`config.mk`:
```
export PLATFORM = asap7
export DESIGN_NAME = ser_tree_scheduler_flat
export DESIGN_NICKNAME = d
export VERILOG_FILES = /design/src/rtl/ser_word_if.sv /design/src/rtl/ser_tree_scheduler.sv /design/src/flat_wrapper.sv
export SDC_FILE = /design/constraint.sdc
export NUM_CORES = 1
export LEC_CHECK = 0
export ABC_AREA = 1
export BUFFER_PORTS_ARGS = -buffer_cell BUFx2_ASAP7_75t_R
export CORE_MARGIN = 1
export CORE_UTILIZATION = 40
export CORNER = BC
export CTS_BUF_LIST = BUFx2_ASAP7_75t_R BUFx4_ASAP7_75t_R BUFx8_ASAP7_75t_R
export DETAILED_ROUTE_END_ITERATION = 16
export PLACE_DENSITY = 0.72
export SETUP_SLACK_MARGIN = 10.0
export SLEW_MARGIN = 5
export SYNTH_ARGS = -nofsm -noshare
export SYNTH_HDL_FRONTEND = slang
export SYNTH_SLANG_ARGS = --single-unit
```
`constraint.sdc`:
```
# times in ps, capacitances in fF
create_clock -name clk_i -period 530 [get_ports clk_i]
set_input_delay 53 -clock clk_i [delete_from_list [all_inputs] [get_ports clk_i]]
set_output_delay 53 -clock clk_i [all_outputs]
set_load 1 [all_outputs]
```
`src/rtl/ser_word_if.sv`:
```
// Parallel word handshake between an upstream producer and the serializer
// tree scheduler. A word transfers on a clock edge where valid & ready.
//   data   W bits  parallel word, bit0 is serialized first
//   valid  1       data holds a word to transfer
//   ready  1       consumer can take a word this cycle
interface ser_word_if #(
    parameter int W = 4
);
    logic [W-1:0] data;
    logic         valid;
    logic         ready;

    modport master (output data, output valid, input ready);
    modport slave  (input data, input valid, output ready);
endinterface

```
`src/rtl/ser_tree_scheduler.sv`:
```
// Word scheduler for the clock-divider / base-serializer tree.
// Runs on the fast serial clock, buffers incoming parallel words in a small
// FIFO and hands one SER_W-bit word to the tree leaves every SER_W cycles.
// After enable or a retrain request it sends a burst of TRAIN_WORDS training
// words; when the buffer runs dry in RUN it inserts IDLE_PAT and counts it.
// Ports:
//   clk_i        fast serial clock (tree root clock)
//   rst_i        synchronous active-high reset
//   en_i         link enable, acted on at word boundaries (any cycle in OFF)
//   train_i      retrain request level, sampled at word boundaries
//   in_if        slave side of the upstream word handshake
//   par_o        word presented to the serializer leaves
//   load_o       one-cycle pulse; par_o changes on the edge that ends it
//   state_o      0=OFF 1=TRAIN 2=RUN
//   level_o      FIFO occupancy
//   underflow_o  saturating count of idle words inserted in RUN
module ser_tree_scheduler #(
    parameter int LEVELS      = 2,
    parameter int FIFO_DEPTH  = 4,
    parameter int TRAIN_WORDS = 8,
    localparam int SER_W      = 2 ** LEVELS,
    parameter logic [SER_W-1:0] TRAIN_PAT = 4'b1010,
    parameter logic [SER_W-1:0] IDLE_PAT  = 4'b0000
) (
    input  logic                            clk_i,
    input  logic                            rst_i,
    input  logic                            en_i,
    input  logic                            train_i,
    ser_word_if.slave                       in_if,
    output logic [SER_W-1:0]                par_o,
    output logic                            load_o,
    output logic [1:0]                      state_o,
    output logic [$clog2(FIFO_DEPTH):0]     level_o,
    output logic [7:0]                      underflow_o
);
    localparam int PTR_W = $clog2(FIFO_DEPTH);
    localparam int LVL_W = PTR_W + 1;
    localparam int TC_W  = $clog2(TRAIN_WORDS + 1);

    localparam logic [LEVELS-1:0] CNT_LAST = LEVELS'(SER_W - 1);
    localparam logic [LVL_W-1:0]  LVL_FULL = LVL_W'(FIFO_DEPTH);
    localparam logic [TC_W-1:0]   TC_LAST  = TC_W'(TRAIN_WORDS - 1);

    typedef enum logic [1:0] {
        S_OFF   = 2'd0,
        S_TRAIN = 2'd1,
        S_RUN   = 2'd2
    } state_t;

    state_t            state_q, state_d;
    logic [LEVELS-1:0] cnt_q;
    logic [TC_W-1:0]   tcnt_q, tcnt_d;
    logic [SER_W-1:0]  par_q, par_d;
    logic [7:0]        uflow_q;

    logic [SER_W-1:0]  mem [FIFO_DEPTH];
    logic [PTR_W-1:0]  wr_ptr_q, rd_ptr_q;
    logic [LVL_W-1:0]  level_q;

    logic boundary, push, pop, flush, idle_ins, ready;

    function automatic logic [7:0] sat_inc8(input logic [7:0] v);
        return (v == 8'hFF) ? v : v + 8'd1;
    endfunction

    // The edge that ends the last phase of a word is the word boundary.
    assign boundary = (state_q != S_OFF) && (cnt_q == CNT_LAST);
    assign ready    = (state_q != S_OFF) && (level_q != LVL_FULL);
    assign push     = in_if.valid && ready;

    // Boundary decisions: disable beats retrain beats normal word flow.
    // Pop uses the registered level, so a word arriving this cycle is never
    // forwarded straight to par_o.
    always_comb begin
        state_d  = state_q;
        tcnt_d   = tcnt_q;
        par_d    = par_q;
        pop      = 1'b0;
        flush    = 1'b0;
        idle_ins = 1'b0;
        unique case (state_q)
            S_OFF: begin
                flush = 1'b1;
                if (en_i) begin
                    state_d = S_TRAIN;
                    tcnt_d  = '0;
                end
            end
            S_TRAIN: begin
                if (boundary) begin
                    if (!en_i) begin
                        state_d = S_OFF;
                        par_d   = IDLE_PAT;
                        flush   = 1'b1;
                    end else begin
                        par_d  = TRAIN_PAT;
                        tcnt_d = tcnt_q + TC_W'(1);
                        if (tcnt_q == TC_LAST) state_d = S_RUN;
                    end
                end
            end
            S_RUN: begin
                if (boundary) begin
                    if (!en_i) begin
                        state_d = S_OFF;
                        par_d   = IDLE_PAT;
                        flush   = 1'b1;
                    end else if (train_i) begin
                        // The retrain boundary itself carries training word 1.
                        par_d   = TRAIN_PAT;
                        tcnt_d  = TC_W'(1);
                        state_d = (TRAIN_WORDS == 1) ? S_RUN : S_TRAIN;
                    end else if (level_q != '0) begin
                        par_d = mem[rd_ptr_q];
                        pop   = 1'b1;
                    end else begin
                        par_d    = IDLE_PAT;
                        idle_ins = 1'b1;
                    end
                end
            end
            default: begin
                state_d = S_OFF;
                flush   = 1'b1;
            end
        endcase
    end

    always_ff @(posedge clk_i) begin
        if (rst_i) state_q <= S_OFF;
        else       state_q <= state_d;
    end

    // Phase counter, training count, output word and underflow counter.
    always_ff @(posedge clk_i) begin
        if (rst_i) begin
            cnt_q   <= '0;
            tcnt_q  <= '0;
            par_q   <= IDLE_PAT;
            uflow_q <= 8'd0;
        end else begin
            cnt_q  <= (state_q == S_OFF) ? '0 : cnt_q + LEVELS'(1);
            tcnt_q <= tcnt_d;
            par_q  <= par_d;
            if (idle_ins) uflow_q <= sat_inc8(uflow_q);
        end
    end

    // FIFO control; flush wins over a push arriving on the disabling edge.
    always_ff @(posedge clk_i) begin
        if (rst_i || flush) begin
            wr_ptr_q <= '0;
            rd_ptr_q <= '0;
            level_q  <= '0;
        end else begin
            if (push) wr_ptr_q <= wr_ptr_q + PTR_W'(1);
            if (pop)  rd_ptr_q <= rd_ptr_q + PTR_W'(1);
            unique case ({push, pop})
                2'b10:   level_q <= level_q + LVL_W'(1);
                2'b01:   level_q <= level_q - LVL_W'(1);
                default: level_q <= level_q;
            endcase
        end
    end

    // FIFO storage carries no reset; occupancy alone defines valid entries.
    always_ff @(posedge clk_i) begin
        if (push) mem[wr_ptr_q] <= in_if.data;
    end

    assign in_if.ready = ready;
    assign par_o       = par_q;
    assign load_o      = boundary;
    assign state_o     = state_q;
    assign level_o     = level_q;
    assign underflow_o = uflow_q;
endmodule
```
`src/flat_wrapper.sv`:
```
// flat-port wrapper written by rule: the top's interface ports become plain ports
module ser_tree_scheduler_flat 
#(
    parameter int LEVELS      = 2,
    parameter int FIFO_DEPTH  = 4,
    parameter int TRAIN_WORDS = 8,
    localparam int SER_W      = 2 ** LEVELS,
    parameter logic [SER_W-1:0] TRAIN_PAT = 4'b1010,
    parameter logic [SER_W-1:0] IDLE_PAT  = 4'b0000
)
  (clk_i, rst_i, en_i, train_i, par_o, load_o, state_o, level_o, underflow_o, in_if_data, in_if_valid, in_if_ready);
  ser_word_if in_if_i ();
  input  logic clk_i;
  input  logic rst_i;
  input  logic en_i;
  input  logic train_i;
  output logic [SER_W-1:0] par_o;
  output logic load_o;
  output logic [1:0] state_o;
  output logic [$clog2(FIFO_DEPTH):0] level_o;
  output logic [7:0] underflow_o;
  input wire logic [$bits(in_if_i.data)-1:0] in_if_data;
  input wire logic [$bits(in_if_i.valid)-1:0] in_if_valid;
  output wire logic [$bits(in_if_i.ready)-1:0] in_if_ready;
  assign in_if_i.data = in_if_data;
  assign in_if_i.valid = in_if_valid;
  assign in_if_ready = in_if_i.ready;
  ser_tree_scheduler #(.LEVELS(LEVELS), .FIFO_DEPTH(FIFO_DEPTH), .TRAIN_WORDS(TRAIN_WORDS), .TRAIN_PAT(TRAIN_PAT), .IDLE_PAT(IDLE_PAT)) u_core (.clk_i(clk_i), .rst_i(rst_i), .en_i(en_i), .train_i(train_i), .in_if(in_if_i), .par_o(par_o), .load_o(load_o), .state_o(state_o), .level_o(level_o), .underflow_o(underflow_o));
endmodule
```
After elaboration in Yosys (flattened, before gate mapping)
Memories as Yosys holds them, arrays and structs flattened. A register that Yosys moved wholly into a read port is not among the register bits.
Cells that the tools add are included.
{"block": "word_totals", "input_bits": 9, "regBits": 27, "rom_bits": 0, "wordCells": 89, "latchBits": 0, "n_memories": 1, "output_inout_bits": 19, "ramBits": 16}
{"block": "op_classes", "n_reduce_logical": 16, "n_addsub": 7, "eq_ne": 16, "n_mux": 40, "bitwise": 1, "multipliers": 0, "n_div": 0, "shifts": 0, "n_lt_le_gt_ge": 0}
{"memory": "u_core.mem", "words": 4, "word_bits": 4, "read_ports": 1, "rd_clocked_by_memory_dff": 1, "write_ports": 1, "line_no": "ser_tree_scheduler.sv:56", "rtl": "logic [SER_W-1:0] mem [FIFO_DEPTH];"}
{"operator": "4-bit 2-to-1 mux", "n": 12}
{"operator": "2-bit 2-to-1 mux", "n": 9}
{"operator": "1-bit 2-to-1 mux", "n": 15}
{"operator": "2-bit != test, second input constant", "n": 6}
{"operator": "4-bit case mux with 3 select lines", "n": 1}
{"operator": "8-bit by 1-bit adder with 8-bit output, second input constant", "n": 1}
{"operator": "8-bit equality test, second input constant", "n": 1}
{"operator": "4-bit case mux with 2 select lines", "n": 1}
{"operator": "7-bit AND reduction", "n": 1}
{"operator": "2-bit by 1-bit adder with 2-bit output, second input constant", "n": 3}
{"operator": "2-bit equality test, second input constant", "n": 3}
{"operator": "3-bit != test, second input constant", "n": 2}
{"operator": "2-bit case mux with 3 select lines", "n": 1}
{"operator": "3-bit case mux with 2 select lines", "n": 1}
{"operator": "2-bit nonzero test", "n": 3}
{"operator": "3-bit nonzero test", "n": 2}
{"operator": "5-bit AND reduction", "n": 1}
{"operator": "4-bit by 1-bit adder with 4-bit output, second input constant", "n": 1}
{"operator": "2-bit by 1-bit equality test with 1-bit output, second input constant", "n": 2}
{"operator": "4-bit by 3-bit equality test with 1-bit output, second input constant", "n": 1}
{"operator": "2-bit OR reduction", "n": 2}
{"operator": "3-bit by 1-bit adder with 3-bit output, second input constant", "n": 1}
{"operator": "1-bit logical AND", "n": 3}
{"operator": "3-bit by 2-bit != test with 1-bit output, second input constant", "n": 1}
{"operator": "6 further kinds", "n": 6}

Longest topological paths before layout
Gate-level depths: netlist (run 1).
{"block": "depth", "ltp_word": 8, "depth_mapped": 11}

Worst setup path before layout (run 1)
No wires, ideal clock.
{"block": "synth_path", "path_type": "flip-flop to flip-flop", "from": "register u_core.state_q[1], in the netlist u_core.state_o[1]", "to": "register u_core.uflow_q[5], in the netlist u_core.underflow_o[5]", "setup_slack_ps": 337.9, "synth_period_minus_slack_ps": 192.1, "required_ps": 514.9, "n_path_buf": 1, "arrival_ps": 177.1, "stages_incl_launch_ff": 11, "cell_sequence": "DFFHQNx1 -> NAND2x2 -> NAND2x2 -> INVx6 -> NAND2x2 -> NOR2x2 -> INVx4 -> NOR2x2 -> BUFx12f -> AOI21x1 -> OA21x2"}
{"block": "synth_via", "elab_chain_len": 5, "elab_cells_between_ends": 6}
{"element": "start: declaration", "line_no": "ser_tree_scheduler.sv:50", "rtl": "state_t state_q, state_d;"}
{"element": "start signal: assignment", "line_no": "ser_tree_scheduler.sv:131", "rtl": "else state_q <= state_d;"}
{"element": "2-bit nonzero test", "line_no": "ser_tree_scheduler.sv:67", "rtl": "assign boundary = (state_q != S_OFF) && (cnt_q == CNT_LAST);"}
{"element": "1-bit logical AND", "line_no": "ser_tree_scheduler.sv:67"}
{"element": "net load_o", "line_no": "flat_wrapper.sv:18", "rtl": "output logic load_o;"}
{"element": "1-bit 2-to-1 mux", "line_no": "ser_tree_scheduler.sv:103", "rtl": "if (boundary) begin"}
{"element": "1-bit 2-to-1 mux", "line_no": "ser_tree_scheduler.sv:81", "rtl": "unique case (state_q)"}
{"element": "2-bit AND reduction (no line)"}
{"element": "end signal: assignment", "line_no": "ser_tree_scheduler.sv:145", "rtl": "if (idle_ins) uflow_q <= sat_inc8(uflow_q);"}
{"element": "end: declaration", "line_no": "ser_tree_scheduler.sv:54", "rtl": "logic [7:0] uflow_q;"}
The timed path passes the listed nets, and every way through them passes these cells.
A chain may end at the register's enable or synchronous reset.

Worst setup path in the final report (run 1)
{"block": "layout_path", "from": "register u_core.state_q[0], in the netlist u_core.state_o[0]", "to": "output in_if_ready"}
{"block": "layout_via", "elab_chain_len": 2}
{"element": "2-bit nonzero test", "line_no": "ser_tree_scheduler.sv:68", "rtl": "assign ready = (state_q != S_OFF) && (level_q != LVL_FULL);"}
{"element": "1-bit logical AND", "line_no": "ser_tree_scheduler.sv:68"}
{"element": "end: declaration", "line_no": "flat_wrapper.sv:24", "rtl": "output wire logic [$bits(in_if_i.ready)-1:0] in_if_ready;"}
No other way between the ends.

==> summary.md, run 1 <==
| Metric | Value |
|---|---|
| DP Worst Slack | `318 ps` |
| Clock-pin slew on the worst setup and hold paths | `31 ps` |
| Distinct cells, synth | `26` |
| Mapped Avg Cell Area | `between 0.1 and 0.15 um2` |
| Routability congestion estimate | `0.494` |
| Vias in the first global route | `2059` |
| Die area | `127 um2` |
| Post-CTS Setup Inserts | `0` |
| Max stage delay on crit path | `~64 ps` |
| Share of post-route cells with drive strength above 1 | `0.194` |
| Via density | `roughly 5.9` |
| Crit-path slowest cell | `DFFHQNx1` |
| Std cell rows | `34` |
| Antenna diodes | `0` |
| NumNets Final | `about 310` |
| Post-DR wirelength/cell | `1.40 um` |
| P per Cell Area | `10200 nW/um2` |
| Max-slew headroom | `0.775` |
| Syn-to-layout area delta | `10.9%` |
| Hold Buf Count CTS | `0` |
| Sw Ratio | `0.370` |
| Min Hold Slack | `roughly 26 ps` |
| Via count | `2186` |
| Worst Path Required | `about 480 ps` |
| Routed Antenna Nets | `0` |
| Port buffer count | `27` |
| Total negative slack | `0 ps` |
| DR DRC count | `0` |
| Fin util | `0.449` |
| Hold crit path type | `in -> reg` |
| Largest net degree at the start of global routing | `17` |
| Largest cells by area after synthesis | `DFFHQNx1 38%, NOR2x1 11%, NAND2x1 8.1%` |
| Internal power | `245 uW` |
| CTS max path bufs | `2` |
| Max VDD drop | `around 2.1 mV` |
| 1st-pass router iterations | `2` |
| Ports | `28` |
| Unrepaired setup endpoints after global routing | `no` |
| CTS Sinks | `between 40 and 50` |
| Arr. time, crit path | `about 170 ps` |
| Post-Syn Instances | `278` |
| Initial DRC Count | `24` |
| Worst-path maximum fanout | `7` |
| Die Span Y | `~11 um` |
| Fin cells | `between 300 and 400` |
| Logic gate share of total power | `0.345` |
| Final critical-path required period | `roughly 230 ps` |
| Tcrit/Tclk final | `0.428` |
| Max-cap viol count | `0` |
| Hpwl dp | `between 400 and 500 um` |
| Static Leak | `22.0 nW` |
| Fmax achieved | `between 4000 and 5000 MHz` |
| Yosys top cell area share | `0.382` |
| TritonCTS clock tree | `built` |
| Reg power frac | `0.480` |
| Status | `completed` |
| Slew Limit Fails | `0` |
| Core area | `84.8 um2` |
| TritonCTS Buffers | `5` |
| Top FF cell, synth | `DFFHQNx1` |
| First-pass GRT wire length | `896 um` |
| Worst skew pair latency | `41 ps` |
| Setup WS post-layout | `between 300 and 400 ps` |
| H-tree levels | `2` |
| GRT Resource Usage Total | `0.0543` |
| Placed Cells incl. Taps | `364` |
| Post-synth ARST share | `0` |
| Register area share after synthesis | `0.382` |
| PostCTS Resize Cnt | `0` |
| Overflow after GRT | `0` |
| Initial core utilization | `0.405` |
| Seq cells post-synth | `45` |
| Actual slew at the worst max-slew pin | `72.1 ps` |
| Worst clock skew | `roughly 3.7 ps` |
| Worst setup SP type | `flop` |
| Die width | `11.3 um` |
| Critical Path End Type | `output pin` |
| Syn Nets | `~290` |
| Root buf cell | `BUFx2` |
| Yosys Warn Count | `1` |
| Post-synth top cells | `45 x DFFHQNx1, 45 x NOR2x1, 37 x INVx1, 32 x NAND2x1, 27 x AO21x1` |
| Worst Setup Path Type | `reg -> out` |
| WL final | `520 um` |
| Clock power frac | `0.175` |
| Net switching power | `144 uW` |
| Crit-path cells | `NAND2x2 -> OAI21x1 -> INVx1 -> BUFx2` |
| Mapped Area | `about 34 um2` |
| Hold Vio Cnt, Final | `0` |
| Final setup viols | `0` |
| Leading area contributor after synthesis | `DFFHQNx1` |
-- worst max-delay path: cells and delay by family, from the launching register on --
kind,cells,cell delay (ps)
AOI/OAI and AO/OA,1,18
buffers and inverters,2,23
and+or+nand+nor,1,27
DFF,1,64
-- kinds of logic (layout without fill, tap and decap cells) --
| kind of cell | Yosys count | in the layout | share of synthesized area |
|---|---|---|---|
| AO/OA/AOI/OAI | 70 | 70 | 0.216 |
| buffers and inverters | 49 | 75 | 0.0819 |
| flip-flops | 45 | 45 | 0.382 |
| AND/OR/NAND/NOR | 114 | 114 | 0.320 |
-- metrics by stage --
step	total power [mW]	cell area [um2]
floorplan	0.313	34.4
detailed placement	0.326	37.4
CTS	0.391	38.1
global route	0.402	38.1
global placement	0.325	37.4
finish	0.389	38.1
-- power by group through the flow --
stage | clock (mW) | combinational, mW | sequential [mW]
detailed placement | 0 | 0.135 | 0.192
finish | 0.0681 | 0.134 | 0.186
global route | 0.0723 | 0.142 | 0.188
global placement | 0 | 0.134 | 0.192
CTS | 0.0692 | 0.135 | 0.186
floorplan | 0 | 0.127 | 0.186
-- final cells by class --
| class | instances | area [um2] |
|---|---|---|
| Fill cell | 436 | 46.7 |
| Multi-Input combinational cell | 184 | 18.4 |
| Sequential cell | 45 | 13.1 |
| Tap cell | 68 | 1.98 |
| Timing Repair Buffer | 27 | 1.97 |
| Inverter | 40 | 1.90 |
| Clock buffer | 6 | 0.539 |
| Clock inverter | 2 | 0.160 |
-- path summary, 6_finish.rpt --
kind	cells past startpoint	start	endpoint	slack [ps]
setup / recovery	4	u_core.state_o[0]	in_if_ready	303
hold / removal	2	in_if_data[2]	u_core.mem[1][2]	26
setup reg to reg	8	u_core.state_o[0]	u_core.level_o[0]	317
hold reg to reg	1	u_core.cnt_q[0]	u_core.cnt_q[0]	43
-- per-layer routing --
metal,vias up,share of wire,global-route usage,wire (um)
M7,-,0,0,0
M6,0,0,0,0
M5,0,0.038,0.0228,20
M4,19,0.050,0.0171,26
M3,59,0.44,0.0981,228
M2,1171,0.47,0.129,244
M1,937,-,-,-
-- sequential cells by signal, summed over array words and instances (netlist names), named ones only --
name,count
u_core.state_o,2
u_core.par_o,4
u_core.rd_ptr_q,2
u_core.mem,16
u_core.tcnt_q,4
u_core.wr_ptr_q,2
u_core.level_o,3
u_core.underflow_o,8
u_core.cnt_q,2
-- cell usage in the layout, fill, tap and decap left out --
cell type,count
AOI21x1,23
INVx4,2
AOI211x1,1
AO32x1,3
NAND3x1,3
NOR2x1,45
AOI221x1,1
AND2x4,1
AND3x1,12
NAND2x1,32
AO21x1,27
OR3x1,1
OAI21x1,9
OA21x2,6
INVx1,37
INVx6,1
INVx3,2
DFFHQNx1,45
OR4x1,2
BUFx8,1
AND2x2,7
NAND2x2,3
NOR3x1,4
NOR2x2,4
BUFx2,32
(Power assumes the default switching activity.)
==> inputs of run 2 (changes only) <==
- ABC_AREA: 1 -> 0
- clock period: 530 -> 225 ps (I/O delays scaled with it)
==> run 2 against run 1 <==
- total power up 52%
- register-to-register slack lost 290 ps
- critical path type unchanged
- final cell count is 3.0% lower
- sequential power is 84% higher
- first-iteration DRC count rose by 67%
- via count up 8.4%
- combinational power shrank 34%
- cell area decreased by 2.2%
- worst hold slack worse by 18 ps
- clock skew up 0.18 ps
==> summary.md, run 2 <==
| Metric | Value |
|---|---|
| Worst Hold Depth | `3 (was 2)` |
| Die Span Y | `11.0 um (was 11.3 um)` |
| Mapped Area | `32.7 um2 (was 34.4 um2)` |
| Stages on worst setup path | `4 (unchanged)` |
| Unrepaired setup endpoints after global routing | `no (unchanged)` |
| Core area | `80.4 um2 (was 84.8 um2)` |
| Crit-path cells | `NAND2x1 -> BUFx3 -> OA21x2 -> BUFx2 (was NAND2x2 -> OAI21x1 -> INVx1 -> BUFx2)` |
| Fin util | `0.463 (was 0.449)` |
| Simple logic cell fraction of the synthesized area | `0.258 (was 0.320)` |
| Worst setup SP type | `flop (unchanged)` |
| Crit-path slowest cell | `DFFHQNx1 (unchanged)` |
| H-tree levels | `2 (unchanged)` |
| Setup WS post-layout | `27.8 ps (was 303 ps)` |
| Crit path to | `in_if_ready (unchanged)` |
| Seq cells post-synth | `45 (unchanged)` |
| Post-CTS Setup Inserts | `0 (unchanged)` |
| Die area | `122 um2 (was 127 um2)` |
| CTS Sinks | `45 (unchanged)` |
| Worst Path Required | `203 ps (was 477 ps)` |
| Syn Nets | `270 (was 287)` |
| Largest net degree at the start of global routing | `17 (unchanged)` |
| Largest cells by area after synthesis | `DFFHQNx1 40%, AO21x1 8.3%, OA211x2 5.7% (was DFFHQNx1 38%, NOR2x1 11%, NAND2x1 8.1%)` |
| Worst clock skew | `3.83 ps (was 3.65 ps)` |
| Commonest non-fill, non-tap cell in the layout | `DFFHQNx1` |
| Status | `completed (unchanged)` |
| Worst skew pair latency | `40 ps (was 41 ps)` |
| DP Worst Slack | `28.8 ps (was 318 ps)` |
| Max-slew headroom | `0.685 (was 0.775)` |
| Worst Setup Path Type | `reg -> out (unchanged)` |
| Critical Path End Type | `output pin (unchanged)` |
| Compound-Gate Fraction of Synth Area | `0.239 (was 0.216)` |
| Arr. time, crit path | `175 ps (was 174 ps)` |
| Worst-path maximum fanout | `11 (was 7)` |
| Fmax achieved | `5070 MHz` |
| Routed Antenna Nets | `0 (unchanged)` |
| Max reg flops | `16 (unchanged)` |
| Total negative slack | `0 ps (unchanged)` |
| Std cell rows | `33 (was 34)` |
| Cell with the most instances after synthesis | `DFFHQNx1` |
| GRT Resource Usage Total | `0.0574 (was 0.0543)` |
| Placed Cells incl. Taps | `348 (was 364)` |
| Routability congestion estimate | `0.528 (was 0.494)` |
| Crit path from | `u_core.state_o[0] (unchanged)` |
| TritonCTS Buffers | `5 (unchanged)` |
| Worst path top cell family by delay | `flip-flops (unchanged)` |
| Initial core utilization | `0.407 (was 0.405)` |
| Port buffer count | `27 (unchanged)` |
| Via count | `2369 (was 2186)` |
| Max VDD drop | `3.93 mV (was 2.12 mV)` |
| Post-Syn Instances | `261 (was 278)` |
| Overflow after GRT | `0 (unchanged)` |
| Largest Register | `u_core.mem (unchanged)` |
| Mapped Avg Cell Area | `0.125 um2 (was 0.124 um2)` |
| First-pass GRT wire length | `946 um (was 896 um)` |
| Post-synth top cells | `45 x DFFHQNx1, 36 x INVx1, 31 x AO21x1, 16 x OA211x2, 15 x NOR2x1 (was 45 x DFFHQNx1, 45 x NOR2x1, 37 x INVx1, 32 x NAND2x1, 27 x AO21x1)` |
| Register-to-Register Path Depth | `5 (was 8)` |
| Xor and xnor fraction of the mapped netlist area | `0.0245 (was 0)` |
| 1st-pass router iterations | `3 (was 2)` |
| Largest family of logic cells by synthesized area | `simple AND/OR/NAND/NOR gates (unchanged)` |
| WL final | `566 um (was 520 um)` |
| Static Leak | `23.2 nW (was 22.0 nW)` |
| Final setup viols | `0 (unchanged)` |
| Root buf cell | `BUFx2 (unchanged)` |
| Reg-to-Reg End | `u_core.underflow_o[6] (was u_core.level_o[0])` |
| NumNets Final | `303 (was 312)` |
| Die width | `11.0 um (was 11.3 um)` |
| Actual slew at the worst max-slew pin | `101 ps (was 72.1 ps)` |
| Top FF cell, synth | `DFFHQNx1 (unchanged)` |
| Vias in the first global route | `2182 (was 2059)` |
| Leading area contributor after synthesis | `DFFHQNx1 (unchanged)` |
| FF-to-FF setup slack | `28 ps (was 317 ps)` |
| Hold Vio Cnt, Final | `0 (unchanged)` |
| Share of post-route cells with drive strength above 1 | `0.325 (was 0.194)` |
| Hold Buf Count CTS | `5 (was 0)` |
| Tcrit/Tclk final | `0.877` |
| Post-route cell area | `37.2 um2 (was 38.1 um2)` |
| Slew Limit Fails | `0 (unchanged)` |
| Antenna diodes | `0 (unchanged)` |
| Final critical-path required period | `197 ps` |
| Adder-cell share of the synthesized area | `0 (unchanged)` |
| Hpwl dp | `429 um (was 407 um)` |
| Crit Reg-Reg Startpoint | `u_core.underflow_o[3] (was u_core.state_o[0])` |
| Hold crit path type | `in -> reg (unchanged)` |
| P per Cell Area | `15800 nW/um2 (was 10200 nW/um2)` |
| PostCTS Resize Cnt | `0 (unchanged)` |
| Post-DR wirelength/cell | `1.57 um (was 1.40 um)` |
| Syn-to-layout area delta | `13.8% (was 10.9%)` |
| TritonCTS clock tree | `built (unchanged)` |
| Yosys top cell area share | `0.401 (was 0.382)` |
| Buf/Inv on CP | `2 (unchanged)` |
| Clock-pin slew on the worst setup and hold paths | `30 ps (was 31 ps)` |
| Distinct cells, synth | `29 (was 26)` |
| DR DRC count | `0 (unchanged)` |
| Post-synth ARST share | `0 (unchanged)` |
| Via density | `6.56 (was 5.88)` |
| Min Hold Slack | `8.83 ps (was 26.5 ps)` |
| CTS max path bufs | `2 (unchanged)` |
| Ports | `28 (unchanged)` |
| Max-cap viol count | `0 (unchanged)` |
| Max stage delay on crit path | `65 ps (was 64 ps)` |
| Commonest cells after routing, fill and taps aside | `45 x DFFHQNx1, 38 x BUFx2, 36 x INVx1 (was 45 x NOR2x1, 45 x DFFHQNx1, 37 x INVx1)` |
| Register area share after synthesis | `0.401 (was 0.382)` |
| Yosys Warn Count | `1 (unchanged)` |
| Fin cells | `361 (was 372)` |
| Total power | `589 uW (was 389 uW)` |
| Initial DRC Count | `40 (was 24)` |
| Post-DP Area | `36.2 um2 (was 37.4 um2)` |
[run 2: cell types whose count changed after synthesis, sizes merged, moves of 5 or more]
cell and delta:
NAND2 -21, OA21 +7, AOI21 -17, OA211 +16
NOR2 -34, OR4 +5, OR3 +8, AND4 +14
[run 2: final cells by class]
class	count	area [um2]
inverters	36	1.57
multi-input cells	168	17.1
clock inverters	1	0.0729
clock buffers	7	0.612
flip-flops and latches	45	13.1
fillers	418	43.1
well taps	66	1.92
repair buffers	38	2.86
[run 2: power breakdown]
part	internal (mW)	switching, mW	leakage (nW)
sequential	0.326	0.0166	7.25
clock	0.0585	0.0989	0.462
combinational	0.0498	0.0390	15.5
[run 2: how the worst min path moves through the flow]
stage | start | end | slack [ps]
after global placement | u_core.underflow_o[7] | u_core.underflow_o[7] | 40
after CTS | in_if_data[1] | u_core.mem[0][1] | 8
after floorplan | in_if_data[0] | u_core.mem[0][0] | 26
after global routing | in_if_data[1] | u_core.mem[0][1] | 7
after detailed placement | u_core.underflow_o[7] | u_core.underflow_o[7] | 40
final | in_if_data[1] | u_core.mem[0][1] | 9
[run 2: tightest hold or removal path, delay by kind of cell]
| family | cells | cell delay (ps) |
|---|---|---|
| AO/OA/AOI/OAI | 1 | 15 |
| buffers and inverters | 2 | 25 |
[run 2: kinds of logic after synthesis]
family | Yosys count
compound gates | 75
simple gates | 88
xor+xnor | 5
buf+inv | 48
flops | 45
[run 2: per-layer routing]
| layer | up-vias | wire length [um] | global-route usage |
|---|---|---|---|
| M1 | 967 | - | - |
| M2 | 1259 | 238 | 0.131 |
| M3 | 124 | 273 | 0.116 |
| M4 | 19 | 39 | 0.0171 |
| M5 | 0 | 14 | 0.0143 |
| M6 | 0 | 0 | 0 |
| M7 | - | 0 | 0 |
==> inputs of run 3 (changes only) <==
- BUFFER_PORTS_ARGS: -buffer_cell BUFx2_ASAP7_75t_R -> -buffer_cell BUFx4_ASAP7_75t_R
- CTS_BUF_LIST: BUFx2_ASAP7_75t_R BUFx4_ASAP7_75t_R BUFx8_ASAP7_75t_R -> not set
==> run 3 against run 2 <==
- setup slack got worse by 0.65 ps
- global-route usage barely moved
- highest routed layer unchanged
- utilization rose by 0.91 points
- fmax fell by 0.33%
- via count fell by 4.1%
==> summary.md, run 3 (synthesis gave the netlist of run 2 again) <==
| Metric | Value |
|---|---|
| Worst Setup Path Type | `reg -> out (unchanged)` |
| DR WL M4 | `45 um (was 39 um)` |
| DR DRC count | `0 (unchanged)` |
| Status | `completed (unchanged)` |
| Die area | `122 um2 (unchanged)` |
| CTS max path bufs | `2 (unchanged)` |
| Total power | `585 uW (was 589 uW)` |
| Crit-path cells | `NAND2x1 -> BUFx3 -> OA21x2 -> BUFx4 (was NAND2x1 -> BUFx3 -> OA21x2 -> BUFx2)` |
| Hpwl dp | `431 um (was 429 um)` |
| Vias in the first global route | `2105 (was 2182)` |
| PostCTS Resize Cnt | `0 (unchanged)` |
| DR top layer | `M5 (unchanged)` |
| Via count | `2271 (was 2369)` |
| H-tree levels | `2 (unchanged)` |
| Port buffer count | `27 (unchanged)` |
| Die width | `11.0 um (unchanged)` |
| Worst-path maximum fanout | `11 (unchanged)` |
| Worst clock skew | `4.00 ps (was 3.83 ps)` |
| Unrepaired setup endpoints after global routing | `no (unchanged)` |
| Std cell rows | `33 (unchanged)` |
| P per Cell Area | `15400 nW/um2 (was 15800 nW/um2)` |
| Commonest cells after routing, fill and taps aside | `45 x DFFHQNx1, 36 x INVx1, 31 x AO21x1 (was 45 x DFFHQNx1, 38 x BUFx2, 36 x INVx1)` |
| Crit-path slowest cell | `DFFHQNx1 (unchanged)` |
| Root buf cell | `BUFx2 (unchanged)` |
| First-pass GRT wire length | `943 um (was 946 um)` |
| Static Leak | `24.1 nW (was 23.2 nW)` |
| Hold Vio Cnt, Final | `0 (unchanged)` |
| TritonCTS clock tree | `built (unchanged)` |
| Post-DR wirelength/cell | `1.56 um (was 1.57 um)` |
| Max-slew headroom | `0.697 (was 0.685)` |
| Final critical-path required period | `198 ps (was 197 ps)` |
| Slew Limit Fails | `0 (unchanged)` |
| WL final | `563 um (was 566 um)` |
| NumNets Final | `303 (unchanged)` |
| TritonCTS Buffers | `5 (unchanged)` |
| Fmax achieved | `5050 MHz (was 5070 MHz)` |
| Syn-to-layout area delta | `16.0% (was 13.8%)` |
| GRT Resource Usage Total | `0.0577 (was 0.0574)` |
| Tcrit/Tclk final | `0.879 (was 0.877)` |
| Worst setup SP type | `flop (unchanged)` |
| Die Span Y | `11.0 um (unchanged)` |
| Max-cap viol count | `0 (unchanged)` |
| Max VDD drop | `4.31 mV (was 3.93 mV)` |
| Via density | `6.29 (was 6.56)` |
| Core area | `80.4 um2 (unchanged)` |
| Fill cell count | `401 (was 418)` |
| Ports | `28 (unchanged)` |
| CTS Sinks | `45 (unchanged)` |
| M2 WL | `233 um (was 238 um)` |
| Routed Antenna Nets | `0 (unchanged)` |
| Hold crit path type | `in -> reg (unchanged)` |
| Commonest non-fill, non-tap cell in the layout | `DFFHQNx1 (unchanged)` |
| Max reg flops | `16 (unchanged)` |
| Worst Path Required | `203 ps (about the same)` |
| Initial core utilization | `0.407 (unchanged)` |
| 1st-pass router iterations | `3 (unchanged)` |
| Actual slew at the worst max-slew pin | `97.0 ps (was 101 ps)` |
| Clock-pin slew on the worst setup and hold paths | `29 ps (was 30 ps)` |
| Share of post-route cells with drive strength above 1 | `0.325 (unchanged)` |
| Largest Register | `u_core.mem (unchanged)` |
| Final setup viols | `0 (unchanged)` |
| Largest net degree at the start of global routing | `17 (unchanged)` |
| Critical Path End Type | `output pin (unchanged)` |
| Buf/Inv on CP | `2 (unchanged)` |
| Antenna diodes | `0 (unchanged)` |
| Routed M3 length | `271 um (was 273 um)` |
| Register area | `13.1 um2 (unchanged)` |
| Worst skew pair latency | `41 ps (was 40 ps)` |
| Worst path top cell family by delay | `flip-flops (unchanged)` |
| Total negative slack | `0 ps (unchanged)` |
| Initial DRC Count | `64 (was 40)` |
| Arr. time, crit path | `175 ps (about the same)` |
| Max stage delay on crit path | `64 ps (was 65 ps)` |
| Overflow after GRT | `0 (unchanged)` |
| Footprint of the multi-input gates | `17.1 um2 (unchanged)` |
| Routability congestion estimate | `0.545 (was 0.528)` |
==> run 3: cell types whose count changed in the layout (fill, tap and decap cells not counted) <==
cell | before | now
BUFx4 | 0 | 27
BUFx4f | 0 | 1
BUFx8 | 1 | 0
BUFx2 | 38 | 11
==> run 3: final timing paths <==
kind         slack, ps                  start  depth (start not counted)                    end
max                 27      u_core.state_o[1]                          4            in_if_ready
min                 10                  rst_i                          3      u_core.state_o[1]
max reg2reg         29      u_core.level_o[1]                          5       u_core.mem[0][3]
min reg2reg         41  u_core.underflow_o[7]                          1  u_core.underflow_o[7]
==> run 3: where the power goes <==
part / switching (mW) / internal (mW)
clock network: 0.101 / 0.0492
logic: 0.0395 / 0.0529
registers: 0.0166 / 0.326
total: 0.157 / 0.428
==> run 3: layout make-up <==
type,instances,share of cell area
clock inverters,1,0.00192
well taps,66,0.0507
clock buffers,7,0.0146
inverters,36,0.0415
multi-input cells,168,0.450
flip-flops and latches,45,0.346
repair buffers,38,0.0960
==> run 3: timing repair <==
action | 4_1_cts | 5_1_grt
setup buffers | 0 | 0
setup endpoints to repair | 0 | 0
hold buffers | 5 | 0
endpoints found under the hold margin | 14 | 0
==> run 3: per-stage QoR <==
stage / utilization / cells / setup slack (ps) / hold slack [ps] / instance area (um2)
final: 0.473 / 361 / 27.1 / 9.84 / 38.0
after global routing: 0.473 / 361 / 21.2 / 9.06 / 38.0
after CTS: 0.473 / 361 / 27.4 / 8.89 / 38.0
after detailed placement: 0.460 / 348 / 28.8 / 39.6 / 37.0
after global placement: 0.460 / 348 / 30.7 / 39.7 / 37.0
after floorplan: - / 261 / 31.3 / 26.1 / 32.7
==> run 3: layer usage <==
| layer | up-vias | track usage |
|---|---|---|
| M1 | 967 | - |
| M2 | 1183 | 0.132 |
| M3 | 100 | 0.114 |
| M4 | 21 | 0.0207 |
| M5 | 0 | 0.0150 |
| M6 | 0 | 0 |
| M7 | - | 0 |
==> run 3: worst min-delay path: cells and delay by family <==
kind	cells	cell delay [ps]
AOI/OAI and AO/OA	1	8
buffers and inverters	2	32
